--- src/rtl/cont4bits_pkg.sv ---
// Shared definitions for the cont4bits start/stop/pause counter controller:
// default counter width, FSM state encodings, core control strobes and a
// small decode helper for the busy flag.
package cont4bits_pkg;

    // Default counter width in bits.
    localparam int unsigned CNT_W_DEFAULT = 4;

    // Width of the externally visible state encoding.
    localparam int unsigned STATE_W = 2;

    // Controller states; encodings are visible on the state output port.
    typedef enum logic [STATE_W-1:0] {
        ST_IDLE = 2'b00,
        ST_RUN  = 2'b01,
        ST_HOLD = 2'b10,
        ST_DONE = 2'b11
    } state_e;

    // Per-cycle strobes from the FSM decode to the counter core and the
    // limit capture register.
    typedef struct packed {
        logic clr;   // synchronous clear of the counter
        logic en;    // increment the counter by one
        logic load;  // capture limit into limit_q
    } core_ctrl_t;

    // A run is in progress while counting or frozen by pause.
    function automatic logic is_busy(input state_e s);
        return (s == ST_RUN) || (s == ST_HOLD);
    endfunction

endpackage

--- src/rtl/cont4bits_core.sv ---
// N-bit counter register used by cont4bits_ctrl.
// Ports:
//   clk   - rising-edge clock
//   reset - asynchronous active-high reset, forces q to 0
//   clr   - synchronous clear (wins over en)
//   en    - increment q by one on the next rising edge
//   q     - current counter value
module cont4bits_core
    import cont4bits_pkg::*;
#(
    parameter int unsigned N = CNT_W_DEFAULT
) (
    input  logic         clk,
    input  logic         reset,
    input  logic         clr,
    input  logic         en,
    output logic [N-1:0] q
);

    // Counter register: clear has priority over increment.
    always_ff @(posedge clk or posedge reset) begin
        if (reset) begin
            q <= '0;
        end else if (clr) begin
            q <= '0;
        end else if (en) begin
            q <= q + N'(1);
        end
    end

endmodule

--- src/rtl/cont4bits_ctrl.sv ---
// Start/stop/pause controller for an N-bit up-counter with a programmable
// terminal value and optional auto-reload. A run counts 0..limit_q, one value
// per cycle, and raises done for one cycle after the terminal edge.
// Ports:
//   clk         - rising-edge clock
//   reset       - asynchronous active-high reset
//   start       - begin a run (accepted in IDLE/DONE only)
//   stop        - abort and return to IDLE (highest priority)
//   pause       - level; freezes the count while high
//   auto_reload - 1: restart at 0 after terminal count, 0: one-shot
//   limit       - terminal value, captured on an accepted start
//   count       - current counter value
//   busy        - high in RUN or HOLD
//   done        - one-cycle pulse after the terminal count
//   state       - current FSM state encoding
module cont4bits_ctrl
    import cont4bits_pkg::*;
#(
    parameter int unsigned N = CNT_W_DEFAULT
) (
    input  logic               clk,
    input  logic               reset,
    input  logic               start,
    input  logic               stop,
    input  logic               pause,
    input  logic               auto_reload,
    input  logic [N-1:0]       limit,
    output logic [N-1:0]       count,
    output logic               busy,
    output logic               done,
    output logic [STATE_W-1:0] state
);

    state_e     state_q;
    state_e     state_nxt_c;
    core_ctrl_t ctrl_c;
    logic       done_nxt_c;
    logic       busy_q;
    logic       done_q;
    logic       terminal_c;
    logic [N-1:0] limit_q;
    logic [N-1:0] count_q;

    // Terminal compare against the limit captured at start.
    assign terminal_c = (count_q == limit_q);

    // Next-state and strobe decode; priority is stop > pause > terminal > increment.
    always_comb begin
        state_nxt_c = state_q;
        ctrl_c      = '0;
        done_nxt_c  = 1'b0;

        case (state_q)
            ST_IDLE, ST_DONE: begin
                if (stop) begin
                    state_nxt_c = ST_IDLE;
                    ctrl_c.clr  = 1'b1;
                end else if (start) begin
                    state_nxt_c = ST_RUN;
                    ctrl_c.clr  = 1'b1;
                    ctrl_c.load = 1'b1;
                end
            end

            ST_RUN: begin
                if (stop) begin
                    state_nxt_c = ST_IDLE;
                    ctrl_c.clr  = 1'b1;
                end else if (pause) begin
                    // Terminal check is deferred until the run resumes.
                    state_nxt_c = ST_HOLD;
                end else if (terminal_c) begin
                    done_nxt_c = 1'b1;
                    if (auto_reload) begin
                        ctrl_c.clr = 1'b1;
                    end else begin
                        state_nxt_c = ST_DONE;
                    end
                end else begin
                    ctrl_c.en = 1'b1;
                end
            end

            ST_HOLD: begin
                if (stop) begin
                    state_nxt_c = ST_IDLE;
                    ctrl_c.clr  = 1'b1;
                end else if (!pause) begin
                    // Resume without counting on this edge.
                    state_nxt_c = ST_RUN;
                end
            end

            default: begin
                state_nxt_c = ST_IDLE;
                ctrl_c.clr  = 1'b1;
            end
        endcase
    end

    // State, registered flags and limit capture.
    always_ff @(posedge clk or posedge reset) begin
        if (reset) begin
            state_q <= ST_IDLE;
            busy_q  <= 1'b0;
            done_q  <= 1'b0;
            limit_q <= '0;
        end else begin
            state_q <= state_nxt_c;
            busy_q  <= is_busy(state_nxt_c);
            done_q  <= done_nxt_c;
            if (ctrl_c.load) begin
                limit_q <= limit;
            end
        end
    end

    // Counter datapath.
    cont4bits_core #(
        .N (N)
    ) u_core (
        .clk   (clk),
        .reset (reset),
        .clr   (ctrl_c.clr),
        .en    (ctrl_c.en),
        .q     (count_q)
    );

    assign count = count_q;
    assign busy  = busy_q;
    assign done  = done_q;
    assign state = state_q;

endmodule

--- config.mk ---
export PLATFORM = asap7
export DESIGN_NAME = cont4bits_ctrl
export DESIGN_NICKNAME = d
export VERILOG_FILES = /design/src/rtl/cont4bits_pkg.sv /design/src/rtl/cont4bits_core.sv /design/src/rtl/cont4bits_ctrl.sv
export SDC_FILE = /design/constraint.sdc
export NUM_CORES = 1
export LEC_CHECK = 0
export ABC_AREA = 1
export BUFFER_PORTS_ARGS = -buffer_cell BUFx2_ASAP7_75t_R
export CAP_MARGIN = 20
export CORE_AREA = 1.2 1.2 8.7 7.1
export CORNER = TC
export DETAILED_ROUTE_END_ITERATION = 16
export DIE_AREA = 0 0 9.9 8.3
export PLACE_DENSITY = 0.59
export SLEW_MARGIN = 20
export SYNTH_ARGS = -nofsm -noshare
export SYNTH_HDL_FRONTEND = slang
export SYNTH_SLANG_ARGS = --single-unit
--- constraint.sdc ---
# times in ps, capacitances in fF
create_clock -name clk -period 395 [get_ports clk]
set_clock_uncertainty 5 [all_clocks]
set_input_delay 79 -clock clk [delete_from_list [all_inputs] [get_ports clk]]
set_output_delay 79 -clock clk [all_outputs]
set_load 5 [all_outputs]
==> results of run 1 <==
==> cells in the final DEF, fill, tap and decap left out, types with 2 or more instances in the layout <==
cell type     n
AND3x1        2
AND3x2        3
AO21x1        2
AOI21x1       4
BUFx2        20
DFFASRHQNx1  12
INVx1        14
INVx2         2
NAND2x1      10
NOR2x1        9
NOR3x1        2
OA21x2        4
OAI21x1       2
TIEHIx1      12
XNOR2x2       4
XOR2x2        4
==> metal layers <==
| layer | part of all wire | track usage | vias to the layer above |
|---|---|---|---|
| M7 | 0 | 0 | - |
| M6 | 0 | 0 | 0 |
| M5 | 0.080 | 0.0199 | 0 |
| M4 | 0.086 | 0.0191 | 13 |
| M3 | 0.40 | 0.0494 | 35 |
| M2 | 0.43 | 0.0678 | 378 |
| M1 | - | - | 306 |
==> worst max-delay path, stage by stage, from the launching register on <==
cell	delay [ps]
DFFASRHQNx1	85
INVx1	28
BUFx2	34
==> where the power goes <==
part,internal [µW],switching [µW],leakage (µW),total (µW)
Clock,7.84,10.6,0.000205,18.4
Sequential,30.1,4.50,0.00195,34.6
Combinational,16.5,15.0,0.00748,31.5
Total,54.5,30.1,0.00964,84.6
==> flip-flops by register name, indices dropped and copies added (netlist names) <==
signal and count:
busy 1, done 1, state 2, limit_q 4, u_core.q 4
==> metrics by stage <==
step	std cells	worst slack, ps	total power [µW]	hold slack (ps)
4_1_cts	157	122	85.7	47.5
2_1_floorplan	96	154	62.9	68.6
6_report	157	124	84.6	48.7
3_3_place_gp	154	137	66.7	75.3
3_5_place_dp	154	133	67.2	75.5
5_1_grt	157	116	88.9	45.7
==> final timing paths <==
kind	slack, ps	from	cells past startpoint	end
setup / recovery	124	u_core.q[2]$_DFFE_PP0P_	2	count[2]
hold reg to reg	74	limit_q[0]$_DFFE_PP0P_	2	limit_q[0]$_DFFE_PP0P_
max in group asynchronous	307	reset	2	u_core.q[0]$_DFFE_PP0P_
setup reg to reg	138	state[1]$_DFF_PP0_	6	limit_q[2]$_DFFE_PP0P_
min in group asynchronous	55	reset	2	state[0]$_DFF_PP0_
hold / removal	49	stop	2	state[1]$_DFF_PP0_
==> kinds of logic (layout without fill, tap and decap cells) <==
logic type | after synthesis | count (layout) | share of synthesized area
and+or+nand+nor | 34 | 34 | 0.308
buffers and inverters | 18 | 37 | 0.0820
AOI/OAI and AO/OA | 12 | 12 | 0.109
DFF | 12 | 12 | 0.388
xor gates and xnor gates | 8 | 8 | 0.109
other | 1 | 12 | 0.00373
==> area by class of cell <==
type	count	area [µm²]
fillers	222	27.5
clock buffers	3	0.219
well taps	42	1.22
flip-flops and latches	12	4.55
repair buffers	17	1.24
multi-input cells	54	6.18
inverters	17	0.816
tie cells	12	0.525
==> results.md, run 1 <==
- P&R area growth vs syn: 25.7%
- Synthesized area per cell: 0.138 µm²
- FP Rows: 21
- WL M4: 16 µm
- CP arrival: 187 ps
- Setup bufs post-CTS: 0
- Core Area: 42.3 µm²
- Seq cells post-synth: 12
- Syn Inst Count: 85
- Tightest Hold Check Type: primary input to register
- Lkg Pwr: 0.00964 µW
- Unrepaired setup endpoints after global routing: no
- 1st-pass router iterations: 2
- Synth Warn #: 1
- Syn Std Cell Area: 11.7 µm²
- Crit Path Max Fanout: 5
- M2 wire length: 81 µm
- CTS resizes: 0
- DP Wirelength: 163 µm
- Number of hold buffers added after CTS: 0
- Number of max-cap violations: 0
- Final Hold Viols: 0
- Ranking of synthesized cells by area: DFFASRHQNx1 (39%), NAND2x1 (7.5%), NOR2x1 (6.7%)
- Vias/cell: 4.66
- I/O pin count: 18
- Vias in the first global route: 715
- Startpoint types: register
- Power per cell area: 5730 nW/µm²
- Max IR drop VDD: 1670 µV
- Top-count cell post-synth: INVx1
- Port Buffers: 17
- Final setup viols: 0
- WL per Instance: 1.19 µm
- Reg clk slew, reported paths: 20 ps
- Tmin final: 271 ps
- Status: finished, final reports clean
- Peak Freq: 3690 MHz
- Ys flop type: DFFASRHQNx1
- DIE WIDTH: 9.90 µm
- Worst-Margin Slew: 105 ps
- Global-route wire length before repair: 315 µm
- Sequential area share after synthesis: 0.388
- Global route overflow: 0
- Max Buffers Root-to-Sink: 2
- Post-synth ARST share: 1.00
- Final core occ: 0.349
- Routed wl M3: 74 µm
- Share of cells above drive strength 1: 0.383
- Routed via count: 732
- Yosys cell types: 25
- Die area: 82.2 µm²
- Initial DRC Count: 11
- Post-route setup TNS: 0 ps
- CTS tree: built
- Die Height: 8.30 µm
- Pins Over Slew Limit: 0
- Yosys top cell by area: DFFASRHQNx1
- DRC Markers: 0
- Antenna Violating Nets Remaining: 0
- Crit path capture type: primary output
- Area after DPL: 14.5 µm²
- Overall routing resource usage: 0.0312
- CTS Sinks: 12
- RD Place Congestion: 0.499
- Root buf cell: BUFx2
- WS Path Type: register to primary output
- WL final: 187 µm
- Period Utilization, post-route: 0.686
- Total CTS buffers: 3
- Number of antenna diodes: 0
- Synth cell count leaders: INVx1 (14), DFFASRHQNx1 (12), NAND2x1 (10)
- Worst-Skew Late Latency: 40 ps
- Pin count of the biggest net entering global routing: 13
- Fin nets: 127
- CP required: 311 ps
- Design area: 14.8 µm²
- Top cell type's share of synthesized area: 0.388
- Starting Density: 0.278
- CTS H-tree depth: 1
- Worst slew margin: 0.673
No activity file was read; power rests on OpenSTA's default activity.
==> run 2, diff against run 1 <==
==> constraint.sdc (replaced) <==
# times in ps, capacitances in fF
create_clock -name clk -period 270 [get_ports clk]
set_clock_uncertainty 5 [all_clocks]
set_input_delay 54 -clock clk [delete_from_list [all_inputs] [get_ports clk]]
set_output_delay 54 -clock clk [all_outputs]
set_load 5 [all_outputs]
==> results.md, run 2 (same netlist as run 1, synthesis figures left out) <==
- Vias in the first global route: 753 (was 715)
- DP Wirelength: 166 µm (was 163 µm)
- CP arrival: 277 ps (was 187 ps)
- Fin nets: 130 (was 127)
- Period Utilization, post-route: 0.948
- Reg-to-reg critical path startpoint: state[0]$_DFF_PP0_ (was state[1]$_DFF_PP0_)
- Tmin final: 256 ps
- DIE WIDTH: 9.90 µm (unchanged)
- Core Area: 42.3 µm² (unchanged)
- Total CTS buffers: 3 (unchanged)
- Area after DPL: 14.8 µm² (was 14.5 µm²)
- Number of hold buffers added after CTS: 0 (unchanged)
- RD Place Congestion: 0.522 (was 0.499)
- Final Hold Viols: 0 (unchanged)
- CTS H-tree depth: 1 (unchanged)
- Initial DRC Count: 1 (was 11)
- Startpoint types: register (unchanged)
- Final setup viols: 0 (unchanged)
- Lkg Pwr: 0.0102 µW (was 0.00964 µW)
- Die Height: 8.30 µm (unchanged)
- Die area: 82.2 µm² (unchanged)
- 1st-pass router iterations: 2 (unchanged)
- Critical path origin: state[0]$_DFF_PP0_ (was u_core.q[2]$_DFFE_PP0P_)
- Max IR drop VDD: 2030 µV (was 1670 µV)
- Number of antenna diodes: 0 (unchanged)
- Crit Path Max Fanout: 8 (was 5)
- Unrepaired setup endpoints after global routing: no (unchanged)
- Share of cells above drive strength 1: 0.398 (was 0.383)
- FP Rows: 21 (unchanged)
- WL final: 204 µm (was 187 µm)
- CP required: 291 ps (was 311 ps)
- CTS tree: built (unchanged)
- Power per cell area: 8360 nW/µm² (was 5730 nW/µm²)
- WS Path Type: register to register (was register to primary output)
- Setup WS pre-CTS: 15.1 ps (was 133 ps)
- Post-route setup TNS: 0 ps (unchanged)
- Status: finished, final reports clean (unchanged)
- Port Buffers: 17 (unchanged)
- Global route overflow: 0 (unchanged)
- Crit path max-delay cell type: DFFASRHQNx1 (unchanged)
- CTS resizes: 0 (unchanged)
- Overall routing resource usage: 0.0329 (was 0.0312)
- WHS: 22.4 ps (was 48.7 ps)
- Setup bufs post-CTS: 0 (unchanged)
- Number of max-cap violations: 0 (unchanged)
- Worst-Skew Late Latency: 40 ps (about the same)
- Worst setup margin: 14.0 ps (was 124 ps)
- Worst path cell trace: NOR2x1 -> OR2x6 -> INVx2 -> OR3x1 -> NAND2x1 -> OA21x2 (was INVx1 -> BUFx2)
- Antenna Violating Nets Remaining: 0 (unchanged)
- CP Buf/Inv Count: 1 (was 2)
- Crit path max-delay family: simple AND/OR/NAND/NOR gates (was flip-flops)
- I/O pin count: 18 (unchanged)
- P&R area growth vs syn: 27.9% (was 25.7%)
- Starting Density: 0.278 (unchanged)
- Hold path start: stop (unchanged)
- WL per Instance: 1.28 µm (was 1.19 µm)
- Max Buffers Root-to-Sink: 2 (unchanged)
- Reg clk slew, reported paths: 21 ps (was 20 ps)
- Vias/cell: 4.78 (was 4.66)
- Global-route wire length before repair: 338 µm (was 315 µm)
- Routed via count: 764 (was 732)
- Root buf cell: BUFx2 (unchanged)
- Most frequent cells in the layout: BUFx2 (20), INVx1 (14), DFFASRHQNx1 (12), TIEHIx1 (12), NAND2x1 (10) (unchanged)
- CTS Sinks: 12 (unchanged)
- Most common cell after layout, fill and taps aside: BUFx2 (unchanged)
- CP max stage delay: 81 ps (was 85 ps)
- Worst-Margin Slew: 107 ps (was 105 ps)
- Design area: 15.0 µm² (was 14.8 µm²)
- Pins Over Slew Limit: 0 (unchanged)
- Peak Freq: 3910 MHz
- Worst slew margin: 0.666 (was 0.673)
- Pin count of the biggest net entering global routing: 13 (unchanged)
- Tightest Hold Check Type: primary input to register (unchanged)
- Crit path capture type: register (was primary output)
- DRC Markers: 0 (unchanged)
==> run 2: cell types whose count changed in the layout (fill, tap and decap cells not counted) <==
cell	previous run	this run
BUFx3	0	3
==> run 2: metal layers <==
metal  track usage  wire length (µm)  up-vias
M1               -                 -      312
M5          0.0131                11        0
M4          0.0206                17       11
M3          0.0599                85       33
M6               0                 0        0
M7               0                 0        -
M2          0.0691                89      408
==> run 2: worst paths after layout <==
| check | end | slack (ps) | cells after the start |
|---|---|---|---|
| worst max-delay path | limit_q[0]$_DFFE_PP0P_ | 14 | 6 |
| worst min-delay path | state[1]$_DFF_PP0_ | 22 | 2 |
| worst max register to register | limit_q[0]$_DFFE_PP0P_ | 14 | 6 |
| worst min register to register | limit_q[0]$_DFFE_PP0P_ | 76 | 2 |
| max in group asynchronous | limit_q[1]$_DFFE_PP0P_ | 206 | 2 |
| min in group asynchronous | limit_q[3]$_DFFE_PP0P_ | 29 | 2 |
==> run 2: report_power, final <==
group	total (µW)	internal [µW]	switching [µW]
Sequential	50.8	44.0	6.78
Clock	27.9	11.5	16.4
Combinational	46.9	24.5	22.4
==> run 2: metrics by stage <==
step,std cells,power [µW],util
final,160,126,0.355
after global routing,160,132,0.355
after CTS,160,127,0.355
after detailed placement,157,99.0,0.350
after global placement,157,98.4,0.350
after floorplan,96,92.1,-
==> run 2: cell type report <==
type                       count  area, µm²
tap                           42       1.22
sequential                    12       4.55
fill                         204       27.2
inverter                      17      0.816
multi-input combinational     54       6.18
clock buffer                   3      0.219
tie                           12      0.525
timing repair buffer          20       1.50
==> run 3, diff against run 2 <==
--- a/config.mk
+++ b/config.mk
@@ -8,11 +8,11 @@
 export ABC_AREA = 1
 export BUFFER_PORTS_ARGS = -buffer_cell BUFx2_ASAP7_75t_R
 export CAP_MARGIN = 20
-export CORE_AREA = 1.2 1.2 8.7 7.1
+export CORE_AREA = 1.2 1.2 10.3 6
 export CORNER = TC
 export DETAILED_ROUTE_END_ITERATION = 16
-export DIE_AREA = 0 0 9.9 8.3
-export PLACE_DENSITY = 0.59
+export DIE_AREA = 0 0 11.5 7.2
+export PLACE_DENSITY = 0.6
 export SLEW_MARGIN = 20
 export SYNTH_ARGS = -nofsm -noshare
 export SYNTH_HDL_FRONTEND = slang
==> results.md, run 3 (same netlist as run 1, synthesis figures left out) <==
- Total Power: 140 µW (was 126 µW)
- Number of hold buffers added after CTS: 0 (unchanged)
- Global-route wire length before repair: 367 µm (was 338 µm)
- P&R area growth vs syn: 27.5% (was 27.9%)
- FF-to-FF End: limit_q[1]$_DFFE_PP0P_ (was limit_q[0]$_DFFE_PP0P_)
- Reg2Reg Depth: 6 (unchanged)
- Reg-to-reg critical path startpoint: state[1]$_DFF_PP0_ (was state[0]$_DFF_PP0_)
- Max Buffers Root-to-Sink: 2 (unchanged)
- Total CTS buffers: 3 (unchanged)
- Share of cells above drive strength 1: 0.403 (was 0.398)
- WHS: 21.1 ps (was 22.4 ps)
- Crit path capture type: register (unchanged)
- 1st-pass router iterations: 3 (was 2)
- Critical path origin: state[1]$_DFF_PP0_ (was state[0]$_DFF_PP0_)
- Worst slew margin: 0.668 (was 0.666)
- CP max stage delay: 81 ps (about the same)
- Vias in the first global route: 785 (was 753)
- Crit Path Max Fanout: 8 (unchanged)
- FILL cells: 222 (was 204)
- Antenna Violating Nets Remaining: 0 (unchanged)
- Tmin final: 258 ps (was 256 ps)
- Final std cells w/o fill: 153 (was 160)
- Port Buffers: 17 (unchanged)
- Most common cell after layout, fill and taps aside: BUFx2 (unchanged)
- Placed Instances: 149 (was 157)
- Die area: 82.8 µm² (was 82.2 µm²)
- Design area: 15.0 µm² (about the same)
- RD Place Congestion: 0.558 (was 0.522)
- Max IR drop VDD: 1720 µV (was 2030 µV)
- Post-route setup TNS: 0 ps (unchanged)
- Area of the multi-input gates: 6.18 µm² (unchanged)
- Power per cell area: 9350 nW/µm² (was 8360 nW/µm²)
- Startpoint types: register (unchanged)
- Root buf cell: BUFx2 (unchanged)
- Crit path max-delay cell type: DFFASRHQNx1 (unchanged)
- I/O pin count: 18 (unchanged)
- DP Wirelength: 187 µm (was 166 µm)
- Setup bufs post-CTS: 0 (unchanged)
- Period Utilization, post-route: 0.954 (was 0.948)
- Final setup viols: 0 (unchanged)
- Vias/cell: 5.17 (was 4.78)
- WS Path Type: register to register (unchanged)
- Area after DPL: 14.6 µm² (was 14.8 µm²)
- Core Area: 41.4 µm² (was 42.3 µm²)
- Tightest Hold Check Type: primary input to register (unchanged)
- Hold path start: stop (unchanged)
- Number of antenna diodes: 0 (unchanged)
- Initial DRC Count: 9 (was 1)
- Reg clk slew, reported paths: 25 ps (was 21 ps)
- Pins Over Slew Limit: 0 (unchanged)
- FP Rows: 17 (was 21)
- Most frequent cells in the layout: BUFx2 (20), INVx1 (14), DFFASRHQNx1 (12), TIEHIx1 (12), NAND2x1 (10) (unchanged)
- Reg-to-reg setup timing slack: 12 ps (was 14 ps)
- Lkg Pwr: 0.0105 µW (was 0.0102 µW)
- Routed via count: 791 (was 764)
- Starting Density: 0.284 (was 0.278)
- Hold depth: 2 (unchanged)
- CP required: 290 ps (was 291 ps)
- WL per Instance: 1.42 µm (was 1.28 µm)
- DRC Markers: 0 (unchanged)
- Worst-Skew Late Latency: 42 ps (was 40 ps)
- Hold EP: state[1]$_DFF_PP0_ (unchanged)
- FF+latch area: 4.55 µm² (unchanged)
- DIE WIDTH: 11.5 µm (was 9.90 µm)
- CTS Sinks: 12 (unchanged)
- Global route overflow: 0 (unchanged)
- Unrepaired setup endpoints after global routing: no (unchanged)
- Worst-Margin Slew: 106 ps (was 107 ps)
- Pin count of the biggest net entering global routing: 13 (unchanged)
- Fin nets: 130 (unchanged)
- Number of max-cap violations: 0 (unchanged)
- Overall routing resource usage: 0.0361 (was 0.0329)
- Worst path cell trace: NOR2x1 -> OR2x6 -> INVx2 -> OR3x1 -> NAND2x1 -> OA21x2 (unchanged)
- Die Height: 7.20 µm (was 8.30 µm)
- CTS resizes: 0 (unchanged)
- WL final: 217 µm (was 204 µm)
- CTS tree: built (unchanged)
- Status: finished, final reports clean (unchanged)
- CTS H-tree depth: 1 (unchanged)
- Peak Freq: 3880 MHz (was 3910 MHz)
- CP arrival: 278 ps (was 277 ps)
- Final Hold Viols: 0 (unchanged)
-- run 3: cell types whose count changed in the layout (fill, tap and decap cells not counted), sizes merged --
cell and change:
BUF +1
-- run 3: area by class of cell --
class	instances	share of cell area
Timing Repair Buffer	20	0.100
Inverter	17	0.0546
Sequential cell	12	0.304
Multi-Input combinational cell	54	0.413
Clock buffer	4	0.0263
Tap cell	34	0.0663
Tie cell	12	0.0351
-- run 3: per-layer routing --
metal,routed length (µm),GRT usage,share of wire
M7,0,0,0
M3,85,0.0610,0.39
M6,0,0,0
M2,96,0.0813,0.44
M5,6,0.00793,0.028
M4,28,0.0271,0.13
-- run 3: stage by stage --
step                       util  setup WS, ps
after CTS                 0.361          12.3
after global placement    0.352          19.0
after global routing      0.361          1.81
final                     0.361          12.3
after floorplan               -          28.7
after detailed placement  0.352          14.5
-- run 3: worst max-delay path by stage --
stage | endpoint | slack (ps) | cells past startpoint
floorplan | u_core.q[1]$_DFFE_PP0P_ | 29 | 7
finish | limit_q[1]$_DFFE_PP0P_ | 12 | 6
global route | limit_q[2]$_DFFE_PP0P_ | 2 | 6
detailed placement | limit_q[2]$_DFFE_PP0P_ | 14 | 6
CTS | limit_q[1]$_DFFE_PP0P_ | 12 | 6
global placement | limit_q[3]$_DFFE_PP0P_ | 19 | 6
-- run 3: where the power goes --
group          total, µW  internal (µW)  switching (µW)  leakage (µW)
Sequential          50.3           43.9            6.40       0.00195
Clock               42.1           23.7            18.4      0.000443
Combinational       47.4           24.5            22.8       0.00809
-- run 3: critical path, delay by kind of cell, from the launching register on --
| family | cells | cell delay (ps) |
|---|---|---|
| and+or+nand+nor | 4 | 124 |
| buffers and inverters | 1 | 6 |
| AOI/OAI and AO/OA | 1 | 24 |
| DFF | 1 | 81 |
